This design was run with modified .lib files in place of the original ASAP7 PDK's. Gate delays, capacitances and power were changed (see the excerpt below), so these are not the results of the original ASAP7. The PDK's .lef, .gds and wire RC files are unchanged.

--- config.mk ---
export PLATFORM = asap7
export DESIGN_NAME = alu_bist_flat
export DESIGN_NICKNAME = d
export VERILOG_FILES = /design/src/rtl/alu_pkg.sv /design/src/rtl/alu_bist_if.sv /design/src/rtl/alu_bist_lfsr.sv /design/src/rtl/alu_bist.sv /design/src/flat_wrapper.sv
export SDC_FILE = /design/constraint.sdc
export NUM_CORES = 1
export LEC_CHECK = 0
export BUFFER_PORTS_ARGS = -buffer_cell BUFx4_ASAP7_75t_R
export CAP_MARGIN = 20
export CORE_ASPECT_RATIO = 1.4
export CORE_MARGIN = 2
export CORE_UTILIZATION = 51
export CORNER = WC
export DETAILED_ROUTE_END_ITERATION = 7
export PLACE_DENSITY = 0.78
export SYNTH_ARGS = -nofsm -noshare
export SYNTH_HDL_FRONTEND = slang
export SYNTH_HIERARCHICAL = 1
export SYNTH_MINIMUM_KEEP_SIZE = 0
export SYNTH_SLANG_ARGS = --single-unit
export TNS_END_PERCENT = 10
export WC_NLDM_LIB_FILES = /design/modified/asap7sc7p5t_AO_RVT_SS_nldm_211120.lib /design/modified/asap7sc7p5t_INVBUF_RVT_SS_nldm_220122.lib /design/modified/asap7sc7p5t_OA_RVT_SS_nldm_211120.lib /design/modified/asap7sc7p5t_SIMPLE_RVT_SS_nldm_211120.lib /design/modified/asap7sc7p5t_SEQ_RVT_SS_nldm_220123.lib
--- constraint.sdc ---
# times in ps, capacitances in fF
create_clock -name clk -period 600 [get_ports clk]
set_input_delay 60 -clock clk [delete_from_list [all_inputs] [get_ports clk]]
set_output_delay 60 -clock clk [all_outputs]
set_load 2 [all_outputs]
--- src/rtl/alu_pkg.sv ---
`default_nettype none
// ============================================================================
// Module   : alu_pkg
// Purpose  : Shared ALU definitions: op encoding, the op sweep used by the
//            BIST, the Galois LFSR/MISR polynomial and its step function,
//            and a behavioural ALU reference.
// Revision : 1.0 - initial release
// ============================================================================
package alu_pkg;

  typedef enum logic [3:0] {
    OP_ADD  = 4'd0,
    OP_SUB  = 4'd1,
    OP_AND  = 4'd2,
    OP_OR   = 4'd3,
    OP_XOR  = 4'd4,
    OP_SLL  = 4'd5,
    OP_SRL  = 4'd6,
    OP_SRA  = 4'd7,
    OP_SLT  = 4'd8,
    OP_SLTU = 4'd9
  } alu_op_t;

  localparam int NUM_OPS = 10;

  localparam alu_op_t ALU_BIST_OPS [NUM_OPS] = '{
    OP_ADD, OP_SUB, OP_AND, OP_OR, OP_XOR,
    OP_SLL, OP_SRL, OP_SRA, OP_SLT, OP_SLTU
  };

  // x^32 + x^22 + x^2 + x + 1, Galois form
  localparam logic [31:0] LFSR_TAPS = 32'h8020_0003;

  function automatic logic [31:0] lfsr_step(input logic [31:0] s);
    return (s >> 1) ^ (s[0] ? LFSR_TAPS : 32'h0);
  endfunction

  function automatic logic [31:0] alu_ref(input alu_op_t op,
                                          input logic [31:0] a,
                                          input logic [31:0] b);
    logic [31:0] r;
    r = 32'h0;
    case (op)
      OP_ADD:  r = a + b;
      OP_SUB:  r = a - b;
      OP_AND:  r = a & b;
      OP_OR:   r = a | b;
      OP_XOR:  r = a ^ b;
      OP_SLL:  r = a << b[4:0];
      OP_SRL:  r = a >> b[4:0];
      OP_SRA:  r = $signed(a) >>> b[4:0];
      OP_SLT:  r = {31'b0, $signed(a) < $signed(b)};
      OP_SLTU: r = {31'b0, a < b};
      default: r = 32'h0;
    endcase
    return r;
  endfunction

endpackage
`default_nettype wire

--- src/rtl/alu_bist_if.sv ---
`default_nettype none
// ============================================================================
// Module   : alu_bist_if
// Purpose  : Operand/op bus between the BIST initiator and the ALU.
//   master : drives alu_op, in_a, in_b; receives result, zero (BIST side)
//   slave  : receives alu_op, in_a, in_b; drives result, zero (ALU side)
// Revision : 1.0 - initial release
// ============================================================================
interface alu_bist_if;
  import alu_pkg::*;

  alu_op_t     alu_op;
  logic [31:0] in_a;
  logic [31:0] in_b;
  logic [31:0] result;
  logic        zero;

  modport master (output alu_op, in_a, in_b, input  result, zero);
  modport slave  (input  alu_op, in_a, in_b, output result, zero);
endinterface
`default_nettype wire

--- src/rtl/alu_bist_lfsr.sv ---
`default_nettype none
// ============================================================================
// Module   : alu_bist_lfsr
// Purpose  : 32-bit Galois LFSR operand generator with load/step/hold.
// Ports    : clk, rst     - clock, synchronous active-high reset (state -> 0)
//            load_i       - load seed_i (priority over step_i)
//            step_i       - advance one LFSR step
//            seed_i       - seed value
//            state_o      - current LFSR value
// Revision : 1.0 - initial release
// ============================================================================
module alu_bist_lfsr
  import alu_pkg::*;
(
  input  logic        clk,
  input  logic        rst,
  input  logic        load_i,
  input  logic        step_i,
  input  logic [31:0] seed_i,
  output logic [31:0] state_o
);

  logic [31:0] state_q;

  always_ff @(posedge clk) begin
    if (rst) begin
      state_q <= 32'h0;
    end else if (load_i) begin
      state_q <= seed_i;
    end else if (step_i) begin
      state_q <= lfsr_step(state_q);
    end
  end

  assign state_o = state_q;

endmodule
`default_nettype wire

--- src/rtl/alu_bist.sv ---
`default_nettype none
// ============================================================================
// Module   : alu_bist
// Purpose  : ALU self-test initiator. Sweeps every ALU op over NUM_VECTORS
//            pseudo-random operand pairs and compacts result/zero into a
//            32-bit MISR signature compared against GOLDEN_SIG.
// Ports    : clk, rst   - clock, synchronous active-high reset
//            start      - begin a run (honoured in IDLE or DONE only)
//            alu        - operand/op bus (master side)
//            busy       - high during RUN
//            done       - high in DONE
//            pass       - done && signature matches (and no ref mismatch)
//            signature  - current MISR value
//            mismatch_cnt - saturating reference-mismatch count
//                           (only with ALU_BIST_REF_CHECK_EN)
// Options  : `define ALU_BIST_REF_CHECK_EN to add the behavioural reference
//            comparison and the mismatch_cnt port.
// Revision : 1.0 - initial release
// ============================================================================
module alu_bist
  import alu_pkg::*;
#(
  parameter int          NUM_VECTORS = 256,
  parameter logic [31:0] SEED_A      = 32'h0000_0001,
  parameter logic [31:0] SEED_B      = 32'hACE1_2468,
  parameter logic [31:0] GOLDEN_SIG  = 32'h0000_0000
) (
  input  logic              clk,
  input  logic              rst,
  input  logic              start,
  alu_bist_if.master        alu,
  output logic              busy,
  output logic              done,
  output logic              pass,
  output logic [31:0]       signature
`ifdef ALU_BIST_REF_CHECK_EN
  ,
  output logic [15:0]       mismatch_cnt
`endif
);

  localparam int VW = (NUM_VECTORS > 1) ? $clog2(NUM_VECTORS) : 1;

  if (NUM_VECTORS < 1) begin : g_chk_nv
    $error("alu_bist: NUM_VECTORS must be >= 1");
  end
  if (SEED_A == 32'h0) begin : g_chk_seed_a
    $error("alu_bist: SEED_A must be nonzero");
  end
  if (SEED_B == 32'h0) begin : g_chk_seed_b
    $error("alu_bist: SEED_B must be nonzero");
  end

  typedef enum logic [1:0] {
    S_IDLE = 2'd0,
    S_RUN  = 2'd1,
    S_DONE = 2'd2
  } state_t;

  state_t        state_q;
  logic          busy_q;
  logic          done_q;
  logic [31:0]   misr_q;
  logic [31:0]   misr_d;
  logic [3:0]    op_idx_q;
  logic [VW-1:0] vec_cnt_q;
  logic [31:0]   lfsr_a;
  logic [31:0]   lfsr_b;
  logic          run;
  logic          load;
  logic          op_last;
  logic          vec_last;
  alu_op_t       cur_op;

  assign run      = (state_q == S_RUN);
  assign load     = (state_q != S_RUN) && start;
  assign op_last  = (op_idx_q == 4'(NUM_OPS - 1));
  assign vec_last = (vec_cnt_q == VW'(NUM_VECTORS - 1));
  assign cur_op   = ALU_BIST_OPS[op_idx_q];

  // Both operand generators advance once per completed op sweep.
  alu_bist_lfsr u_lfsr_a (
    .clk     (clk),
    .rst     (rst),
    .load_i  (load),
    .step_i  (run && op_last),
    .seed_i  (SEED_A),
    .state_o (lfsr_a)
  );

  alu_bist_lfsr u_lfsr_b (
    .clk     (clk),
    .rst     (rst),
    .load_i  (load),
    .step_i  (run && op_last),
    .seed_i  (SEED_B),
    .state_o (lfsr_b)
  );

  // Bus is quiet (ADD of zeros) outside RUN so the source mux sees no activity.
  always_comb begin
    alu.alu_op = OP_ADD;
    alu.in_a   = 32'h0;
    alu.in_b   = 32'h0;
    if (run) begin
      alu.alu_op = cur_op;
      alu.in_a   = lfsr_a;
      alu.in_b   = lfsr_b;
    end
  end

  // zero flag folds into the MSB so it is compacted alongside the result.
  assign misr_d = lfsr_step(misr_q) ^ (alu.result ^ {alu.zero, 31'b0});

`ifdef ALU_BIST_REF_CHECK_EN
  logic [15:0] mm_cnt_q;
  logic [31:0] ref_res;
  logic        mismatch;

  assign ref_res  = alu_ref(cur_op, lfsr_a, lfsr_b);
  assign mismatch = (alu.result != ref_res) || (alu.zero != (ref_res == 32'h0));

  always_ff @(posedge clk) begin
    if (rst || load) begin
      mm_cnt_q <= 16'h0;
    end else if (run && mismatch && (mm_cnt_q != 16'hFFFF)) begin
      mm_cnt_q <= mm_cnt_q + 16'h1;
    end
  end

  assign mismatch_cnt = mm_cnt_q;
  assign pass = done_q && (misr_q == GOLDEN_SIG) && (mm_cnt_q == 16'h0);
`else
  assign pass = done_q && (misr_q == GOLDEN_SIG);
`endif

  always_ff @(posedge clk) begin
    if (rst) begin
      state_q   <= S_IDLE;
      busy_q    <= 1'b0;
      done_q    <= 1'b0;
      misr_q    <= 32'h0;
      op_idx_q  <= 4'h0;
      vec_cnt_q <= '0;
    end else begin
      case (state_q)
        S_IDLE, S_DONE: begin
          if (start) begin
            state_q   <= S_RUN;
            busy_q    <= 1'b1;
            done_q    <= 1'b0;
            misr_q    <= 32'h0;
            op_idx_q  <= 4'h0;
            vec_cnt_q <= '0;
          end
        end
        S_RUN: begin
          misr_q <= misr_d;
          if (op_last) begin
            op_idx_q  <= 4'h0;
            vec_cnt_q <= vec_cnt_q + VW'(1);
            if (vec_last) begin
              state_q <= S_DONE;
              busy_q  <= 1'b0;
              done_q  <= 1'b1;
            end
          end else begin
            op_idx_q <= op_idx_q + 4'h1;
          end
        end
        default: begin
          state_q <= S_IDLE;
          busy_q  <= 1'b0;
          done_q  <= 1'b0;
        end
      endcase
    end
  end

  assign busy      = busy_q;
  assign done      = done_q;
  assign signature = misr_q;

endmodule
`default_nettype wire

--- src/flat_wrapper.sv ---
// flat-port wrapper written by rule: the top's interface ports become plain ports
module alu_bist_flat import alu_pkg::*;
#(
  parameter int          NUM_VECTORS = 256,
  parameter logic [31:0] SEED_A      = 32'h0000_0001,
  parameter logic [31:0] SEED_B      = 32'hACE1_2468,
  parameter logic [31:0] GOLDEN_SIG  = 32'h0000_0000
)
  (clk, rst, start, busy, done, pass, signature, alu_alu_op, alu_in_a, alu_in_b, alu_result, alu_zero);
  alu_bist_if alu_i ();
  input  logic clk;
  input  logic rst;
  input  logic start;
  output logic busy;
  output logic done;
  output logic pass;
  output logic [31:0] signature;
  output wire logic [$bits(alu_i.alu_op)-1:0] alu_alu_op;
  output wire logic [$bits(alu_i.in_a)-1:0] alu_in_a;
  output wire logic [$bits(alu_i.in_b)-1:0] alu_in_b;
  input wire logic [$bits(alu_i.result)-1:0] alu_result;
  input wire logic [$bits(alu_i.zero)-1:0] alu_zero;
  assign alu_alu_op = alu_i.alu_op;
  assign alu_in_a = alu_i.in_a;
  assign alu_in_b = alu_i.in_b;
  assign alu_i.result = alu_result;
  assign alu_i.zero = alu_zero;
  alu_bist #(.NUM_VECTORS(NUM_VECTORS), .SEED_A(SEED_A), .SEED_B(SEED_B), .GOLDEN_SIG(GOLDEN_SIG)) u_core (.clk(clk), .rst(rst), .start(start), .alu(alu_i), .busy(busy), .done(done), .pass(pass), .signature(signature));
endmodule
--- asap7_excerpts/config.mk ---
# Some lines of asap7/config.mk
# The design's config.mk overrides what is set with ?=.
export DONT_USE_CELLS          = *x1p*_ASAP7* *xp*_ASAP7*
export DONT_USE_CELLS          += SDF* ICG*
export MIN_ROUTING_LAYER       ?= M2
export MIN_CLK_ROUTING_LAYER   ?= M4
export MAX_ROUTING_LAYER       ?= M7
--- asap7_excerpts/tech.lef ---
# Some lines of asap7/lef/asap7_tech_1x_201209.lef
LAYER M2
  TYPE ROUTING ;
  DIRECTION HORIZONTAL ;
  WIDTH 0.018 ;
  PITCH 0.045 0.036 ;
END M2
LAYER M3
  TYPE ROUTING ;
  DIRECTION VERTICAL ;
  PITCH 0.036 ;
  WIDTH 0.018 ;
END M3
LAYER M4
  TYPE ROUTING ;
  DIRECTION HORIZONTAL ;
  PITCH 0.048 ;
  WIDTH 0.024 ;
END M4
LAYER M5
  TYPE ROUTING ;
  DIRECTION VERTICAL ;
  PITCH 0.048 ;
  WIDTH 0.024 ;
END M5
LAYER M6
  TYPE ROUTING ;
  DIRECTION HORIZONTAL ;
  PITCH 0.064 ;
  WIDTH 0.032 ;
END M6
LAYER M7
  TYPE ROUTING ;
  DIRECTION VERTICAL ;
  PITCH 0.064 ;
  WIDTH 0.032 ;
  TYPE ROUTING ;
  DIRECTION VERTICAL ;
END M7
# Some lines of asap7/lef/asap7sc7p5t_28_R_1x_220121a.lef
SITE asap7sc7p5t
  CLASS CORE ;
  SIZE 0.054 BY 0.270 ;
END asap7sc7p5t
--- asap7_excerpts/setRC.tcl ---
# Some lines of asap7/setRC.tcl
# Resistance in kohm and capacitance in fF, per um of wire. Final timing uses extracted values instead.
set_layer_rc -layer M2 -resistance 4.62311E-02 -capacitance 1.84542E-01
set_layer_rc -layer M3 -resistance 3.63251E-02 -capacitance 1.53955E-01
set_layer_rc -layer M4 -resistance 2.03083E-02 -capacitance 1.89434E-01
set_layer_rc -layer M5 -resistance 1.93005E-02 -capacitance 1.71593E-01
set_layer_rc -layer M6 -resistance 1.18619E-02 -capacitance 1.76146E-01
set_layer_rc -layer M7 -resistance 1.25311E-02 -capacitance 1.47030E-01
set_wire_rc -signal -resistance 3.23151E-02 -capacitance 1.73323E-01
set_wire_rc -clock -resistance 5.13971E-02 -capacitance 1.44549E-01
--- asap7_excerpts/modified/cells.lib ---
/* Modified .lib (not the original ASAP7 values) */
/* Excerpt of the modified library that the flow read. Cells: for some kinds of gate, the type with
   the most instances after synthesis of the first run. It also covers part of the worst setup path
   after synthesis of the first run. Some of that path's arcs have their delay table, with only the
   index points near the path's slews and loads. The other tables are samples, cut to their first
   index points. Units and nominal conditions, the same in each file, are given once. Everything
   else is left out. */
/* /design/modified/asap7sc7p5t_AO_RVT_SS_nldm_211120.lib (modified) */
library (asap7sc7p5t_AO_RVT_SS_nldm_211120) {
  delay_model : table_lookup;
  capacitive_load_unit (1,ff);
  leakage_power_unit : "1pW";
  time_unit : "1ps";
  voltage_unit : "1V";
  nom_voltage : 0.63;
  lu_table_template (delay_template_7x7_x1) {
    variable_1 : input_net_transition;
    variable_2 : total_output_net_capacitance;
  }
  cell (AO32x1_ASAP7_75t_R) {
    area : 0.11664;
    leakage_power () {
      value : 3862.41;
    }
    pin (Y) {
      direction : output;
      function : "(A1 * A2 * A3) + (B1 * B2)";
      timing () {
        related_pin : "A1";
        timing_sense : positive_unate;
        timing_type : combinational;
        cell_rise (delay_template_7x7_x1) {
          index_1 ("5, 10");
          index_2 ("0.72, 1.44");
          values ( \
            "34.0455, 40.2332", \
            "35.4777, 41.6813" \
          );
        }
      }
    }
    pin (A1) {
      direction : input;
      capacitance : 0.480987;
    }
    pin (A2) {
      direction : input;
      capacitance : 0.39434;
    }
    pin (A3) {
      direction : input;
      capacitance : 0.444089;
    }
    pin (B1) {
      direction : input;
      capacitance : 0.427854;
    }
    pin (B2) {
      direction : input;
      capacitance : 0.384287;
    }
  }
}
/* /design/modified/asap7sc7p5t_INVBUF_RVT_SS_nldm_220122.lib (modified) */
library (asap7sc7p5t_INVBUF_RVT_SS_nldm_211120) {
  lu_table_template (delay_template_7x7_x1) {
    variable_1 : input_net_transition;
    variable_2 : total_output_net_capacitance;
  }
  cell (BUFx12f_ASAP7_75t_R) {
    area : 0.26244;
    pin (Y) {
      direction : output;
      function : "A";
      timing () {
        related_pin : "A";
        timing_sense : positive_unate;
        timing_type : combinational;
        cell_fall (delay_template_7x7_x1) {
          index_1 ("20, 40, 80, 160");
          index_2 ("5.76, 11.52, 23.04");
          values ( \
            "47.6573, 53.3658, 62.8837", \
            "58.8845, 64.7241, 74.3025", \
            "75.2225, 81.3755, 91.4188", \
            "96.8989, 103.689, 114.358" \
          );
        }
      }
    }
    pin (A) {
      direction : input;
      capacitance : 2.08876;
    }
  }
  cell (BUFx2_ASAP7_75t_R) {
    area : 0.0729;
    leakage_power () {
      value : 2866.57;
    }
    pin (Y) {
      direction : output;
      function : "A";
    }
    pin (A) {
      direction : input;
      capacitance : 0.48624;
    }
  }
  cell (INVx1_ASAP7_75t_R) {
    area : 0.04374;
    leakage_power () {
      value : 792.017;
    }
    pin (Y) {
      direction : output;
      function : "!A";
      timing () {
        related_pin : "A";
        timing_sense : negative_unate;
        timing_type : combinational;
        cell_fall (delay_template_7x7_x1) {
          index_1 ("20, 40, 80, 160");
          index_2 ("1.44, 2.88, 5.76");
          values ( \
            "17.2632, 24.2587, 38.2193", \
            "23.5335, 31.9242, 45.8725", \
            "32.2549, 44.0278, 61.344", \
            "43.8698, 60.0924, 84.6722" \
          );
        }
      }
    }
    pin (A) {
      direction : input;
      capacitance : 0.578766;
    }
  }
}
/* /design/modified/asap7sc7p5t_OA_RVT_SS_nldm_211120.lib (modified) */
library (asap7sc7p5t_OA_RVT_SS_nldm_211120) {
  lu_table_template (delay_template_7x7_x1) {
    variable_1 : input_net_transition;
    variable_2 : total_output_net_capacitance;
  }
  power_lut_template (power_template_7x7_x1) {
    variable_1 : input_transition_time;
    variable_2 : total_output_net_capacitance;
  }
  cell (OA21x2_ASAP7_75t_R) {
    area : 0.10206;
    leakage_power () {
      value : 3069.69;
    }
    pin (Y) {
      direction : output;
      function : "(A1 * B) + (A2 * B)";
      timing () {
        related_pin : "A2";
        timing_sense : positive_unate;
        timing_type : combinational;
        cell_rise (delay_template_7x7_x1) {
          index_1 ("20, 40, 80");
          index_2 ("1.44, 2.88, 5.76");
          values ( \
            "45.7845, 53.4264, 66.8632", \
            "54.1899, 61.7988, 75.1925", \
            "67.179, 74.9241, 88.6034" \
          );
        }
      }
      internal_power () {
        related_pin : "B";
        when : "(!A1 * A2)";
        rise_power (power_template_7x7_x1) {
          index_1 ("5, 10, 20");
          index_2 ("1.44, 2.88");
          values ( \
            "0.155549, 0.162382", \
            "0.153373, 0.159965", \
            "0.149697, 0.155667" \
          );
        }
      }
    }
    pin (A1) {
      direction : input;
      capacitance : 0.569436;
    }
    pin (A2) {
      direction : input;
      capacitance : 0.602646;
    }
    pin (B) {
      direction : input;
      capacitance : 0.590085;
    }
  }
}
/* /design/modified/asap7sc7p5t_SIMPLE_RVT_SS_nldm_211120.lib (modified) */
library (asap7sc7p5t_SIMPLE_RVT_SS_nldm_211120) {
  lu_table_template (delay_template_7x7_x1) {
    variable_1 : input_net_transition;
    variable_2 : total_output_net_capacitance;
  }
  power_lut_template (power_template_7x7_x1) {
    variable_1 : input_transition_time;
    variable_2 : total_output_net_capacitance;
  }
  cell (AND2x2_ASAP7_75t_R) {
    area : 0.08748;
    leakage_power () {
      value : 3432.86;
    }
    pin (Y) {
      direction : output;
      function : "(A * B)";
      timing () {
        related_pin : "A";
        timing_sense : positive_unate;
        timing_type : combinational;
        cell_rise (delay_template_7x7_x1) {
          index_1 ("5, 10");
          index_2 ("1.44, 2.88, 5.76");
          values ( \
            "30.5981, 36.7334, 47.5394", \
            "32.14, 38.2723, 49.0859" \
          );
        }
      }
      internal_power () {
        related_pin : "B";
        rise_power (power_template_7x7_x1) {
          index_1 ("5, 10");
          index_2 ("1.44, 2.88");
          values ( \
            "0.0916397, 0.0956327", \
            "0.090519, 0.0942473" \
          );
        }
      }
    }
    pin (A) {
      direction : input;
      capacitance : 0.420646;
    }
    pin (B) {
      direction : input;
      capacitance : 0.460965;
    }
  }
  cell (NAND2x1_ASAP7_75t_R) {
    area : 0.08748;
    leakage_power () {
      value : 1203.48;
    }
    pin (Y) {
      direction : output;
      function : "(!A) + (!B)";
      timing () {
        related_pin : "B";
        timing_sense : negative_unate;
        timing_type : combinational;
        cell_rise (delay_template_7x7_x1) {
          index_1 ("10, 20, 40");
          index_2 ("0.72, 1.44");
          values ( \
            "15.776, 21.372", \
            "19.8292, 25.2213", \
            "26.1092, 33.2081" \
          );
        }
      }
    }
    pin (A) {
      direction : input;
      capacitance : 1.06363;
    }
    pin (B) {
      direction : input;
      capacitance : 1.06311;
    }
  }
  cell (NOR2x1_ASAP7_75t_R) {
    area : 0.08748;
    leakage_power () {
      value : 3016.14;
    }
    pin (Y) {
      direction : output;
      function : "(!A * !B)";
      timing () {
        related_pin : "A";
        timing_sense : negative_unate;
        timing_type : combinational;
        cell_fall (delay_template_7x7_x1) {
          index_1 ("40, 80, 160");
          index_2 ("2.88, 5.76");
          values ( \
            "44.5906, 61.8322", \
            "61.0034, 81.2474", \
            "84.9624, 112.434" \
          );
        }
      }
    }
    pin (A) {
      direction : input;
      capacitance : 1.11884;
    }
    pin (B) {
      direction : input;
      capacitance : 1.13723;
    }
  }
  cell (OR3x1_ASAP7_75t_R) {
    area : 0.08748;
    leakage_power () {
      value : 2223.22;
    }
    pin (Y) {
      direction : output;
      function : "(A) + (B) + (C)";
      timing () {
        related_pin : "A";
        timing_sense : positive_unate;
        timing_type : combinational;
        cell_rise (delay_template_7x7_x1) {
          index_1 ("5, 10, 20");
          index_2 ("0.72, 1.44, 2.88");
          values ( \
            "23.871, 29.9183, 41.5064", \
            "26.035, 32.1122, 43.7548", \
            "30.3507, 36.3956, 47.9059" \
          );
        }
      }
    }
    pin (A) {
      direction : input;
      capacitance : 0.472294;
    }
    pin (B) {
      direction : input;
      capacitance : 0.439377;
    }
    pin (C) {
      direction : input;
      capacitance : 0.439825;
    }
  }
  cell (TIEHIx1_ASAP7_75t_R) {
    area : 0.04374;
    leakage_power () {
      value : 1.74921;
    }
    pin (H) {
      direction : output;
      function : "1";
    }
  }
  cell (XNOR2x2_ASAP7_75t_R) {
    area : 0.16038;
    leakage_power () {
      value : 5116.74;
    }
    pin (Y) {
      direction : output;
      function : "(A * B) + (!A * !B)";
      timing () {
        related_pin : "A";
        timing_sense : positive_unate;
        timing_type : combinational;
        when : "B";
        cell_rise (delay_template_7x7_x1) {
          index_1 ("5, 10, 20");
          index_2 ("1.44, 2.88, 5.76");
          values ( \
            "50.5947, 59.9319, 76.0651", \
            "52.6944, 62.0349, 78.1697", \
            "56.8327, 66.1562, 82.2959" \
          );
        }
      }
    }
    pin (A) {
      direction : input;
      capacitance : 0.893169;
    }
    pin (B) {
      direction : input;
      capacitance : 0.850203;
    }
  }
}
/* /design/modified/asap7sc7p5t_SEQ_RVT_SS_nldm_220123.lib (modified) */
library (asap7sc7p5t_SEQ_RVT_SS_nldm_220123) {
  lu_table_template (delay_template_7x7) {
    variable_1 : input_net_transition;
    variable_2 : total_output_net_capacitance;
  }
  power_lut_template (passive_power_template_7x1) {
    variable_1 : input_transition_time;
  }
  cell (DFFHQNx1_ASAP7_75t_R) {
    area : 0.2916;
    leakage_power () {
      value : 4407.54;
    }
    pin (QN) {
      direction : output;
      function : "IQN";
      timing () {
        related_pin : "CLK";
        timing_sense : non_unate;
        timing_type : rising_edge;
        cell_rise (delay_template_7x7) {
          index_1 ("5, 10");
          index_2 ("2.88, 5.76");
          values ( \
            "108.637, 134.393", \
            "110.842, 136.594" \
          );
        }
      }
    }
    pin (CLK) {
      direction : input;
      capacitance : 0.433239;
      internal_power () {
        when : "(!D * !QN)";
        fall_power (passive_power_template_7x1) {
          index_1 ("5, 10");
          values ( \
            "0.275294, 0.274011" \
          );
        }
      }
    }
    pin (D) {
      direction : input;
      capacitance : 0.508984;
    }
    ff (IQN,IQNN) {
      clocked_on : "CLK";
      next_state : "!D";
    }
  }
}
(results with the modified .lib)
== Word-level counts from Yosys, hierarchy flattened ==
Memory sizes are Yosys's and may differ from the RTL's.
Cells that the tools add are included.

* Memories kept: 1
* Bits of input ports: 36
* Register bits: 112
* Output and inout bits: 103
* Logic and storage cells: 72
* ROM bits: 64

{| class="wikitable"
|+ Memories
! name !! depth !! bits a word !! read ports !! clocked after Yosys merged registers in !! write ports !! line !! source
|-
| (no name shown) || 16 || 4 || 1 || 0 || 0 || alu_bist.sv:79 || <nowiki>assign cur_op = ALU_BIST_OPS[op_idx_q];</nowiki>
|}

* Reduce and logical (&&, ||, !) cells: 12
* Add/subtract/negate cells: 2
* Mux-type cells: 32
* Bitwise logic cells: 6
* Eq/ne operators: 8
* Magnitude comparators: 1

{| class="wikitable"
|+ Operator list
! cell !! number
|-
| two-way mux 32 bit || 8
|-
| bitwise XOR 31 x 32 -> 32 bit || 3
|-
| case mux 32 bit (2 select lines) || 1
|-
| bitwise XOR 32 bit || 2
|-
| zero test 32 bit || 1
|-
| two-way mux 4 bit || 5
|-
| two-way mux 8 bit || 2
|-
| case mux 8 bit (2 select lines) || 1
|-
| adder 8 x 1 -> 8 bit (second input constant) || 1
|-
| equality test 8 bit (second input constant) || 1
|-
| two-way mux 1 bit || 8
|-
| case mux 4 bit (2 select lines) || 1
|-
| two-way mux 2 bit || 3
|-
| inequality test 2 bit (second input constant) || 3
|-
| AND reduction 3 bit || 2
|-
| greater-or-equal comparator 5 bit (second input constant) || 1
|-
| inverter 4 -> 5 bit || 1
|-
| adder 4 x 1 -> 4 bit (second input constant) || 1
|-
| equality test 4 bit (second input constant) || 1
|-
| case mux 1 bit (2 select lines) || 2
|-
| case mux 2 bit (2 select lines) || 1
|-
| nonzero test 2 bit || 2
|-
| OR reduction 2 bit || 2
|-
| logical AND 1 bit || 3
|-
| 5 further kinds || 5
|}

== Logic depth before layout (Yosys ltp) ==
Gate-level depths: netlist of the first run.

* Depth in word-level cells: 5
* Gate-level depth with buffers: 9
* Mapped depth without buffers: 6

== Cells and area by module ==
Netlist of the first run, hierarchy kept.

{| class="wikitable"
|+ Modules (own cells, without submodules)
! module !! seq. area each (um2) !! area an instance (um2) !! times used !! cells each
|-
| alu_bist_lfsr || 9.331 || 26.142 || 2 || 215
|-
| alu_bist || 13.414 || 43.069 || 1 || 357
|}

== Worst setup path before layout of the first run ==
No wires, ideal clock.

* Kind: register to register
* Start point: register, netlist name u_core/busy
* End point: register u_core.u_lfsr_a.state_q[31] (netlist: u_core/u_lfsr_a/state_o[31])
* Data required time: 563.6 ps
* Arrival time: 591.2 ps
* Period minus slack after synthesis: 627.6 ps
* Stages on the path, launching flop included: 9
* Path slack: -27.6 ps
* Setup time: 36.4 ps
* Path buffers: 2
* Path through: DFFHQNx1 INVx1 NAND2x1 NOR2x1 BUFx12f BUFx12f NAND2x1 OA211x2 OA21x2

{| class="wikitable"
|+ RTL lines
! what !! line !! source
|-
| to (signal assigned) || alu_bist_lfsr.sv:29 || <nowiki>state_q <= seed_i;</nowiki>
|-
| to (signal assigned) || alu_bist_lfsr.sv:31 || <nowiki>state_q <= lfsr_step(state_q);</nowiki>
|-
| to (decl) || alu_bist_lfsr.sv:23 || <nowiki>logic [31:0] state_q;</nowiki>
|}

== Cells and area after synthesis of the first run, for the excerpt's cell types ==
{| class="wikitable"
|+ Cells by type
! cell !! number !! area (um2)
|-
| DFFHQNx1 || 110 || 32.076
|-
| INVx1 || 108 || 4.724
|-
| AND2x2 || 95 || 8.311
|-
| OA21x2 || 66 || 6.736
|-
| NAND2x1 || 66 || 5.774
|-
| BUFx2 || 44 || 3.208
|-
| XNOR2x2 || 40 || 6.415
|-
| AO32x1 || 35 || 4.082
|-
| NOR2x1 || 9 || 0.787
|-
| BUFx12f || 8 || 2.100
|-
| OR3x1 || 7 || 0.612
|-
| TIEHIx1 || 1 || 0.044
|-
| other types (20) || 198 || 20.485
|-
| total || 787 || 95.353
|}

== Worst setup path after synthesis of the first run, arc by arc ==
No wires, ideal clock.

* Kind: register to register
* Clock arrival at the launching flip-flop: 0.0 ps

{| class="wikitable"
|+ Arc by arc
! cell !! pins !! transitions !! input transition (ps) !! fanout !! output load (fF) !! cell delay (ps) !! output arrival (ps)
|-
| DFFHQNx1 || CLK -> QN || rise -> rise || 0.0 || 5 || 3.06 || 108.1 || 108.1
|-
| INVx1 || A -> Y || rise -> fall || 74.8 || 10 || 5.35 || 56.9 || 165.0
|-
| NAND2x1 || A -> Y || fall -> rise || 66.2 || 7 || 5.92 || 80.7 || 245.7
|-
| NOR2x1 || A -> Y || rise -> fall || 113.8 || 2 || 4.18 || 81.6 || 327.3
|-
| BUFx12f || A -> Y || fall -> fall || 87.1 || 10 || 11.29 || 83.1 || 410.4
|-
| BUFx12f || A -> Y || fall -> fall || 34.3 || 10 || 10.63 || 60.6 || 471.0
|-
| NAND2x1 || B -> Y || fall -> rise || 28.8 || 1 || 0.41 || 19.9 || 490.9
|-
| OA211x2 || B -> Y || rise -> rise || 38.1 || 1 || 0.60 || 58.3 || 549.1
|-
| OA21x2 || A2 -> Y || rise -> rise || 22.8 || 1 || 0.51 || 42.0 || 591.2
|}

* Arrival time: 591.2 ps
* Data required time: 563.6 ps
* Path slack: -27.6 ps

(results with the modified .lib)
==> results_dict.tcl, run 1 <==
set metrics [dict create \
    ant_nets 0 \
    grt_overflow 0 \
    cts_max_level 3 \
    portBuffers 138 \
    clkTransAtPathRegs_ps 82 \
    syn-mean-instance-area_sq_um 0.121 \
    drt-total-wl_microns 2000 \
    nNetsFinal 998 \
    yosysTopAreaCell "DFFHQNx1" \
    die_y_microns 20.2 \
    areaGrowthSynthToFinish_pct 20.6 \
    row_count 59 \
    cts_buffers 9 \
    diodes 0 \
    fin_util_pct 62.8 \
    netSwitchingFraction_pct 35.8 \
    ys_seq_elements 110 \
    p_comb_share_pct 29.6 \
    worstSetupStartpointType "flop" \
    final.fill_count 992 \
    final.period_utilization_pct 112 \
    cap_viol_max_count 0 \
    cts_buffer_depth 2 \
    globalRouteTotalUtil_pct 7.67 \
    synth_area_sq_um 95.4 \
    p_int_mw 0.188 \
    synth_cell_type_count 32 \
    p_switching_mw 0.106 \
    worstPathMaxFanout 5 \
    grt_first_pass_wirelength_microns 3210 \
    setup_viol 69 \
    clkLatencyLatePin_ps 173 \
    yosysWarnings 35 \
    vias 6916 \
    gp_congestion 0.552 \
    pre_cts_ws_ps 46.5 \
    viasPerCell 6.37 \
    drive_gt1_share_pct 48.4 \
    synthDominantCellAreaShare_pct 33.6 \
    setup.worst_path.class "reg -> out" \
    cp_data_required_time_ps 540 \
    drtIter0Drc 133 \
    core_sq_um 183 \
    io_pins 139 \
    power_frac_seq_pct 40.4 \
    cts_tree "built" \
    synth_cells 787 \
    cts.sinks 110 \
    hold_path.class "in -> reg" \
    fin_area_sq_um 115 \
    fin_skew_ps 12.9 \
    timing.final.ws_setup_ps -69.0 \
    place_area_sq_um 111 \
    grt_pass1_vias 6444 \
    synth-main-ff-cell "DFFHQNx1" \
    slew_headroom_pct 36.3 \
    synthTopCellsByArea "DFFHQNx1 34%, AND2x2 8.7%, OA211x2 7.6%" \
    ir_drop_mv 1.12 \
    wl_per_cell_microns 1.84 \
    violations "setup timing" \
    initial_utilization_pct 52.0 \
    hpwlAfterDp_microns 1460 \
    synth_most_common_cell "DFFHQNx1" \
    endpoint_kind "output pin" \
    die_x_microns 15.6 \
    worst_slew_pin_slew_ps 204 \
    fin_crit_ps 669 \
    clockPowerShare_pct 30.0 \
    async_reset_ff_share_pct 0 \
    synth-seq-area-share_pct 33.6 \
    rsz0062_at_grt "true" \
    root_buffer "BUFx4" \
    hold_ws_ps 10.1 \
    final_max_slew_viol_count 0 \
    powerDensity_nw_per_um2 2580 \
    status "finished, violations left" \
    first_pass_iters 4 \
    clock.fmax_ghz 1.49 \
    route.detailed.drc 0 \
    cp.arrival_ps 609 \
    grt_max_degree 50 \
    hold_violations 0 \
    die-area_sq_um 314 \
    synthTopCellsByCount "110 x DFFHQNx1, 108 x INVx1, 95 x AND2x2" \
    leakage_nw 2520 \
]
layout by cell type, fill, tap and decap left out, types with 9 or more instances in the layout:
cell type and count:
AND2x2 95, AND3x1 71, AND4x1 9, AO32x1 35, BUFx3 14, BUFx4 144, BUFx6f 15, DFFHQNx1 109
INVx1 107, NAND2x1 65, OA211x2 62, OA21x2 66, TIEHIx1 14, TIELOx1 50, XNOR2x2 40
registers in the layout, summed over array words and instances (netlist names):
register / cells
u_core/signature: 32
u_core/vec_cnt_q: 8
u_core/state_q: 1
u_core/u_lfsr_a/state_o: 32
u_core/busy: 1
u_core/u_lfsr_b/state_o: 32
u_core/op_idx_q: 4
through the flow:
stage | TNS (ps) | total power [mW] | instances
floorplan | 0 | 0.189 | 849
global route | -5081 | 0.309 | 1085
global placement | 0 | 0.210 | 1059
detailed placement | 0 | 0.210 | 1059
CTS | -3597 | 0.299 | 1085
finish | -3468 | 0.297 | 1085
final timing paths:
path	startpoint	end	slack, ps	depth (start not counted)
worst min register to register	u_core/vec_cnt_q[7]	u_core/vec_cnt_q[7]	106	1
worst min-delay path	alu_result[21]	u_core/signature[21]	10	4
worst max register to register	u_core/op_idx_q[2]	u_core/vec_cnt_q[7]	34	6
worst max-delay path	u_core/state_q[1]	pass	-69	5
power groups by stage:
stage	combinational (mW)	sequential, mW	clock [mW]
floorplan	0.0660	0.123	0
global placement	0.0856	0.124	0
detailed placement	0.0860	0.124	0
CTS	0.0884	0.120	0.0906
global route	0.0926	0.121	0.0956
finish	0.0879	0.120	0.0893
layer usage:
| metal | global-route usage [%] | wire length, microns |
|---|---|---|
| M2 | 15.5 | 732 |
| M3 | 15.6 | 972 |
| M4 | 4.26 | 224 |
| M5 | 2.11 | 70 |
| M6 | 0 | 0 |
| M7 | 0 | 0 |
cells by family (layout without fill, tap and decap cells):
logic type                count (synthesis)  after routing  share of synthesized area [%]
and+or+nand+nor                         271            271                           25.3
AOI/OAI and AO/OA                       182            182                           21.5
buffers and inverters                   181            299                           12.6
DFF                                     110            110                           33.6
xor gates and xnor gates                 41             41                           6.90
other                                     2             64                         0.0917
critical path, cell delays in order (launching register included):
cell,delay [ps]
DFFHQNx3,180
INVx3,25
AND5x2,61
AND4x1,50
AND5x1,70
BUFx6f,49
timing repair:
action                                  4_1_cts  5_1_grt
pin swaps                                     2        0
cloned                                        0        0
resized for setup                            16        1
endpoints found under the hold margin         9        0
setup buffers                                 6        0
endpoints found under the setup margin       70       70
hold buffers                                  4        0
cell type report:
| cell class | count | area, sq um | share of cell area [%] |
|---|---|---|---|
| clock buffers | 10 | 1.04 | 0.900 |
| clock inverters | 6 | 1.08 | 0.938 |
| inverters | 112 | 5.00 | 4.35 |
| multi-input cells | 494 | 51.5 | 44.8 |
| flip-flops and latches | 110 | 32.1 | 27.9 |
| well taps | 118 | 3.44 | 2.99 |
| tie cells | 64 | 2.80 | 2.43 |
| repair buffers | 171 | 18.1 | 15.7 |
Power figures use the tool's default switching activity.
==> inputs of run 2 (changes only) <==
- MAX_ROUTING_LAYER: default -> M5
(results with the modified .lib)
==> results_dict.tcl, run 2 (same netlist as run 1, synthesis figures left out) <==
set metrics [dict create \
    status "finished, violations left" \
    violations "setup timing" \
    cp_data_required_time_ps 540 \
    pre_cts_ws_ps 51.4 \
    cp_slowest_cell "DFFHQNx3" \
    fin_area_sq_um 115 \
    fin_total_pwr_mw 0.295 \
    p_switching_mw 0.104 \
    hold_path.class "in -> reg" \
    grt_pass1_vias 6314 \
    hpwlAfterDp_microns 1450 \
    nNetsFinal 999 \
    setup_tns_ps -3366 \
    cts.sinks 110 \
    drt-total-wl_microns 2020 \
    initial_utilization_pct 52.0 \
    io_pins 139 \
    root_buffer "BUFx4" \
    cp.arrival_ps 609 \
    final.period_utilization_pct 111 \
    p_comb_share_pct 30.0 \
    worstPathCellList "INVx3 -> AND5x2 -> AND4x1 -> AND5x1 -> BUFx6f" \
    cts_max_level 3 \
    leakage_nw 2540 \
    clkTransAtPathRegs_ps 77 \
    worstSetupStartpointType "flop" \
    die-area_sq_um 314 \
    wl_per_cell_microns 1.86 \
    grt_overflow 0 \
    path_buf_inv 2 \
    ant_nets 0 \
    cap_viol_max_count 0 \
    first_pass_iters 4 \
    drtIter0Drc 204 \
    hold_violations 0 \
    layout_commonest_cell "BUFx4" \
    crit_family "simple AND/OR/NAND/NOR gates" \
    vias 7036 \
    viasPerCell 6.48 \
    rsz0062_at_grt "true" \
    worstPathMaxFanout 5 \
    ir_drop_mv 0.965 \
    stdcell_count 1086 \
    clockPowerShare_pct 29.3 \
    clock.fmax_ghz 1.50 \
    grt_max_degree 50 \
    gp_congestion 0.589 \
    diodes 0 \
    core_sq_um 183 \
    cts_buffer_depth 2 \
    power_frac_seq_pct 40.7 \
    portBuffers 138 \
    layout_common_cells "143 x BUFx4, 109 x DFFHQNx1, 107 x INVx1" \
    placed_cells 1059 \
    netSwitchingFraction_pct 35.3 \
    die_x_microns 15.6 \
    fin_skew_ps 12.9 \
    die_y_microns 20.2 \
    setup_viol 69 \
    grt_first_pass_wirelength_microns 3150 \
    route.detailed.drc 0 \
    timing.final.ws_setup_ps -68.8 \
    fin_crit_ps 669 \
    clkLatencyLatePin_ps 175 \
    cts_tree "built" \
    areaGrowthSynthToFinish_pct 20.7 \
    place_area_sq_um 111 \
    endpoint_kind "output pin" \
    p_int_mw 0.189 \
    drive_gt1_share_pct 48.5 \
    final_max_slew_viol_count 0 \
    globalRouteTotalUtil_pct 9.91 \
    setup.worst_path.class "reg -> out" \
    powerDensity_nw_per_um2 2570 \
    cts_buffers 9 \
    worst_slew_pin_slew_ps 207 \
    slowest_delay_ps 179 \
    row_count 59 \
    slew_headroom_pct 35.4 \
]
## run 2: cell types whose count changed in the layout (fill, tap and decap cells not counted), sizes merged
| cell | change |
|---|---|
| CKINVDC | -1 |
| BUF | +2 |
## run 2: metal layers
| metal | global-route usage [%] | wire [microns] |
|---|---|---|
| M7 | - | 0 |
| M6 | - | 0 |
| M5 | 2.17 | 70 |
| M4 | 4.28 | 219 |
| M3 | 15.4 | 975 |
| M2 | 15.2 | 750 |
## run 2: path summary, 6_finish.rpt
kind / startpoint / endpoint / slack, ps / cells past startpoint
worst min-delay path: alu_result[0] / u_core/signature[0] / 28 / 4
worst max register to register: u_core/state_q[1] / u_core/vec_cnt_q[6] / 7 / 7
worst max-delay path: u_core/state_q[1] / pass / -69 / 5
worst min register to register: u_core/vec_cnt_q[7] / u_core/vec_cnt_q[7] / 108 / 1
## run 2: stage by stage
stage | utilization, % | hold slack (ps)
after floorplan | - | 101
after global placement | 60.8 | 108
after detailed placement | 60.8 | 107
after CTS | 62.6 | 3.78
after global routing | 62.8 | 12.4
final | 62.8 | 28.4
## run 2: final cells by class
class	instances	area, sq um
Multi-Input combinational cell	494	51.5
Tie cell	64	2.80
Tap cell	118	3.44
Clock buffer	11	1.11
Timing Repair Buffer	172	18.5
Sequential cell	110	32.1
Inverter	112	5.00
Clock inverter	5	0.714
Fill cell	1000	68.1
## run 2: timing repair
item	4_1_cts	5_1_grt
resized for setup	19	5
hold buffers	4	1
pin swaps	4	2
endpoints found under the hold margin	9	1
endpoints found under the setup margin	70	70
setup buffers	4	2
## run 2: worst reg2reg max path: cells and delay by family (launching register included)
| kind | cells | stage delay [ps] |
|---|---|---|
| flip-flops | 1 | 179 |
| AO/OA/AOI/OAI | 2 | 135 |
| AND/OR/NAND/NOR | 2 | 129 |
| buffers and inverters | 3 | 125 |
## run 2: power groups by stage
| stage | combinational, mW | sequential [mW] | clock (mW) |
|---|---|---|---|
| after floorplan | 0.0660 | 0.123 | 0 |
| after global routing | 0.0931 | 0.121 | 0.0929 |
| after global placement | 0.0856 | 0.124 | 0 |
| after CTS | 0.0882 | 0.120 | 0.0879 |
| after detailed placement | 0.0861 | 0.124 | 0 |
| final | 0.0887 | 0.120 | 0.0865 |
==> inputs of run 3 (changes only) <==
- CORE_UTILIZATION: 51 -> 50
- SYNTH_HIERARCHICAL: 1 -> default
- SYNTH_MINIMUM_KEEP_SIZE: 0 -> default
(results with the modified .lib)
==> results_dict.tcl, run 3 <==
set metrics [dict create \
    crit_family "simple AND/OR/NAND/NOR gates" \
    io_pins 139 \
    r2r_start "u_core.state_q[1]" \
    hold_ws_ps 13.2 \
    synth_area_sq_um 80.8 \
    cts_tree "built" \
    row_count 55 \
    setup.worst_path.class "reg -> out" \
    busiest_layer "M3" \
    cts.sinks 110 \
    first_pass_iters 4 \
    violations "setup timing" \
    ant_nets 0 \
    fin_crit_ps 685 \
    synth_cells 610 \
    seq_area_sq_um 32.1 \
    worstHoldEndpoint "u_core.signature[0]" \
    status "finished, violations left" \
    initial_utilization_pct 51.1 \
    layout_commonest_cell "BUFx4" \
    route.detailed.drc 0 \
    drive_gt1_share_pct 47.7 \
    grt_pass1_vias 5741 \
    wl_per_cell_microns 2.11 \
    min_from "alu_result[0]" \
    cp_slowest_cell "DFFHQNx1" \
    root_buffer "BUFx4" \
    yosysTopAreaCell "DFFHQNx1" \
    dr_wl_m3_microns 926 \
    powerDensity_nw_per_um2 2620 \
    die-area_sq_um 281 \
    worstPathCellList "AND4x1 -> AND5x1 -> AND4x1 -> AND4x1 -> AND4x1 -> BUFx6f" \
    synth-main-ff-cell "DFFHQNx1" \
    leakage_nw 2420 \
    worst_slew_pin_slew_ps 208 \
    portBuffers 138 \
    async_reset_ff_share_pct 0 \
    vias 6001 \
    cts_buffer_depth 2 \
    place_area_sq_um 96.0 \
    layout_common_cells "121 x BUFx4, 109 x DFFHQNx1, 68 x INVx1" \
    clkTransAtPathRegs_ps 77 \
    final_max_slew_viol_count 0 \
    cap_viol_max_count 0 \
    drt-total-wl_microns 1870 \
    fin_skew_ps 12.4 \
    core_sq_um 158 \
    drtIter0Drc 166 \
    fin_total_pwr_mw 0.270 \
    rsz0062_at_grt "true" \
    synthTopCellsByCount "110 x DFFHQNx1, 68 x INVx1, 53 x OA211x2" \
    synth_fp_nets 646 \
    grt_first_pass_wirelength_microns 2870 \
    hold_path.class "in -> reg" \
    die_y_microns 19.0 \
    slowest_delay_ps 120 \
    synthTopCellsByArea "DFFHQNx1 40%, OA211x2 7.7%, XOR2x2 6.6%" \
    ys_seq_elements 110 \
    pre_cts_ws_ps 55.7 \
    p_switching_mw 0.0965 \
    die_x_microns 14.7 \
    use_m2_pct 15.6 \
    ir_drop_mv 1.18 \
    yosysWarnings 1 \
    globalRouteTotalUtil_pct 10.0 \
    setup_viol 84 \
    fin_area_sq_um 103 \
    worstPathMaxFanout 2 \
    cts_buffers 9 \
    slew_headroom_pct 35.1 \
    rr_worst_depth 5 \
    power_frac_seq_pct 42.5 \
    grt_max_degree 51 \
    cts_max_level 3 \
    synth-seq-area-share_pct 39.7 \
    timing.final.ws_setup_ps -84.5 \
    grt_overflow 0 \
    clock.fmax_ghz 1.46 \
    netSwitchingFraction_pct 35.8 \
    viasPerCell 6.78 \
    timing.critical_path.mode_cell "AND4x1" \
    cp.arrival_ps 625 \
    areaGrowthSynthToFinish_pct 27.7 \
    path_depth 6 \
    cp_data_required_time_ps 540 \
    rrSetupSlack_ps -10 \
    p_comb_share_pct 26.1 \
    final.period_utilization_pct 114 \
    path_buf_inv 1 \
    synth_cell_type_count 34 \
    m3_usage_pct 15.9 \
    final.fill_count 776 \
    hold_violations 0 \
    synthDominantCellAreaShare_pct 39.7 \
    min_path_cells 4 \
    synth_most_common_cell "DFFHQNx1" \
    endpoint_kind "output pin" \
    timing.rr.end "u_core.vec_cnt_q[7]" \
    diodes 0 \
    worstSetupStartpointType "flop" \
    hpwlAfterDp_microns 1360 \
    p_int_mw 0.171 \
    nNetsFinal 806 \
    multiInputGateArea_sq_um 42.1 \
    use_m4_pct 3.77 \
    clockPowerShare_pct 31.4 \
    syn-mean-instance-area_sq_um 0.132 \
    clkLatencyLatePin_ps 170 \
    m2Wirelength_microns 667 \
    gp_congestion 0.619 \
    m4_length_microns 201 \
]
-- run 3: cells by family (layout without fill, tap and decap cells) --
family,after synthesis,after routing,synth area share [%]
AO/OA/AOI/OAI,132,132,19.6
XOR/XNOR,41,41,8.14
buffers and inverters,117,282,8.95
flip-flops,110,110,39.7
AND/OR/NAND/NOR,210,210,23.6
-- run 3: metal layers --
layer	part of all wire, %	vias to the layer above
M4	11	77
M6	0	0
M2	36	3229
M3	50	342
M5	3.7	0
M7	0	-
M1	-	2353
-- run 3: power by group through the flow --
stage	logic, mW	clock network, mW	registers, mW
detailed placement	0.0636	0	0.119
floorplan	0.0469	0	0.118
global route	0.0733	0.0909	0.115
CTS	0.0695	0.0857	0.115
finish	0.0704	0.0846	0.115
global placement	0.0631	0	0.119
-- run 3: layout make-up --
cell class                 instances  share of cell area [%]
clock buffer                      10                    1.00
inverter                          69                    2.94
sequential                       110                    31.1
clock inverter                     6                   0.721
timing repair buffer             197                    20.3
multi-input combinational        383                    40.8
tap                              110                    3.11
-- run 3: how the worst max path moves through the flow --
stage                               from             endpoint
finish              u_core.signature[24]                 pass
global route        u_core.signature[13]                 pass
CTS                 u_core.signature[13]                 pass
detailed placement     u_core.state_q[1]  u_core.vec_cnt_q[7]
global placement       u_core.state_q[1]  u_core.vec_cnt_q[7]
floorplan            u_core.vec_cnt_q[0]    u_core.state_q[1]
-- run 3: worst min-delay path, cell delays in order --
cell     delay [ps]
BUFx4            46
XOR2x2           69
AOI21x1          23
NOR3x1           25
-- run 3: metrics by stage --
step	std cells	setup TNS (ps)	util [%]
finish	885	-3621	65.3
global route	885	-5764	65.3
CTS	880	-3509	64.6
detailed placement	831	0	60.8
global placement	831	0	60.8
floorplan	610	0	-
-- run 3: timing repair --
| action | CTS | global route |
|---|---|---|
| endpoints found under the hold margin | 27 | 5 |
| setup endpoints to repair | 63 | 95 |
| resized for setup | 60 | 19 |
| setup buffers | 6 | 0 |
| pin swaps | 4 | 2 |
| cloned | 2 | 0 |
| hold buffers | 25 | 5 |
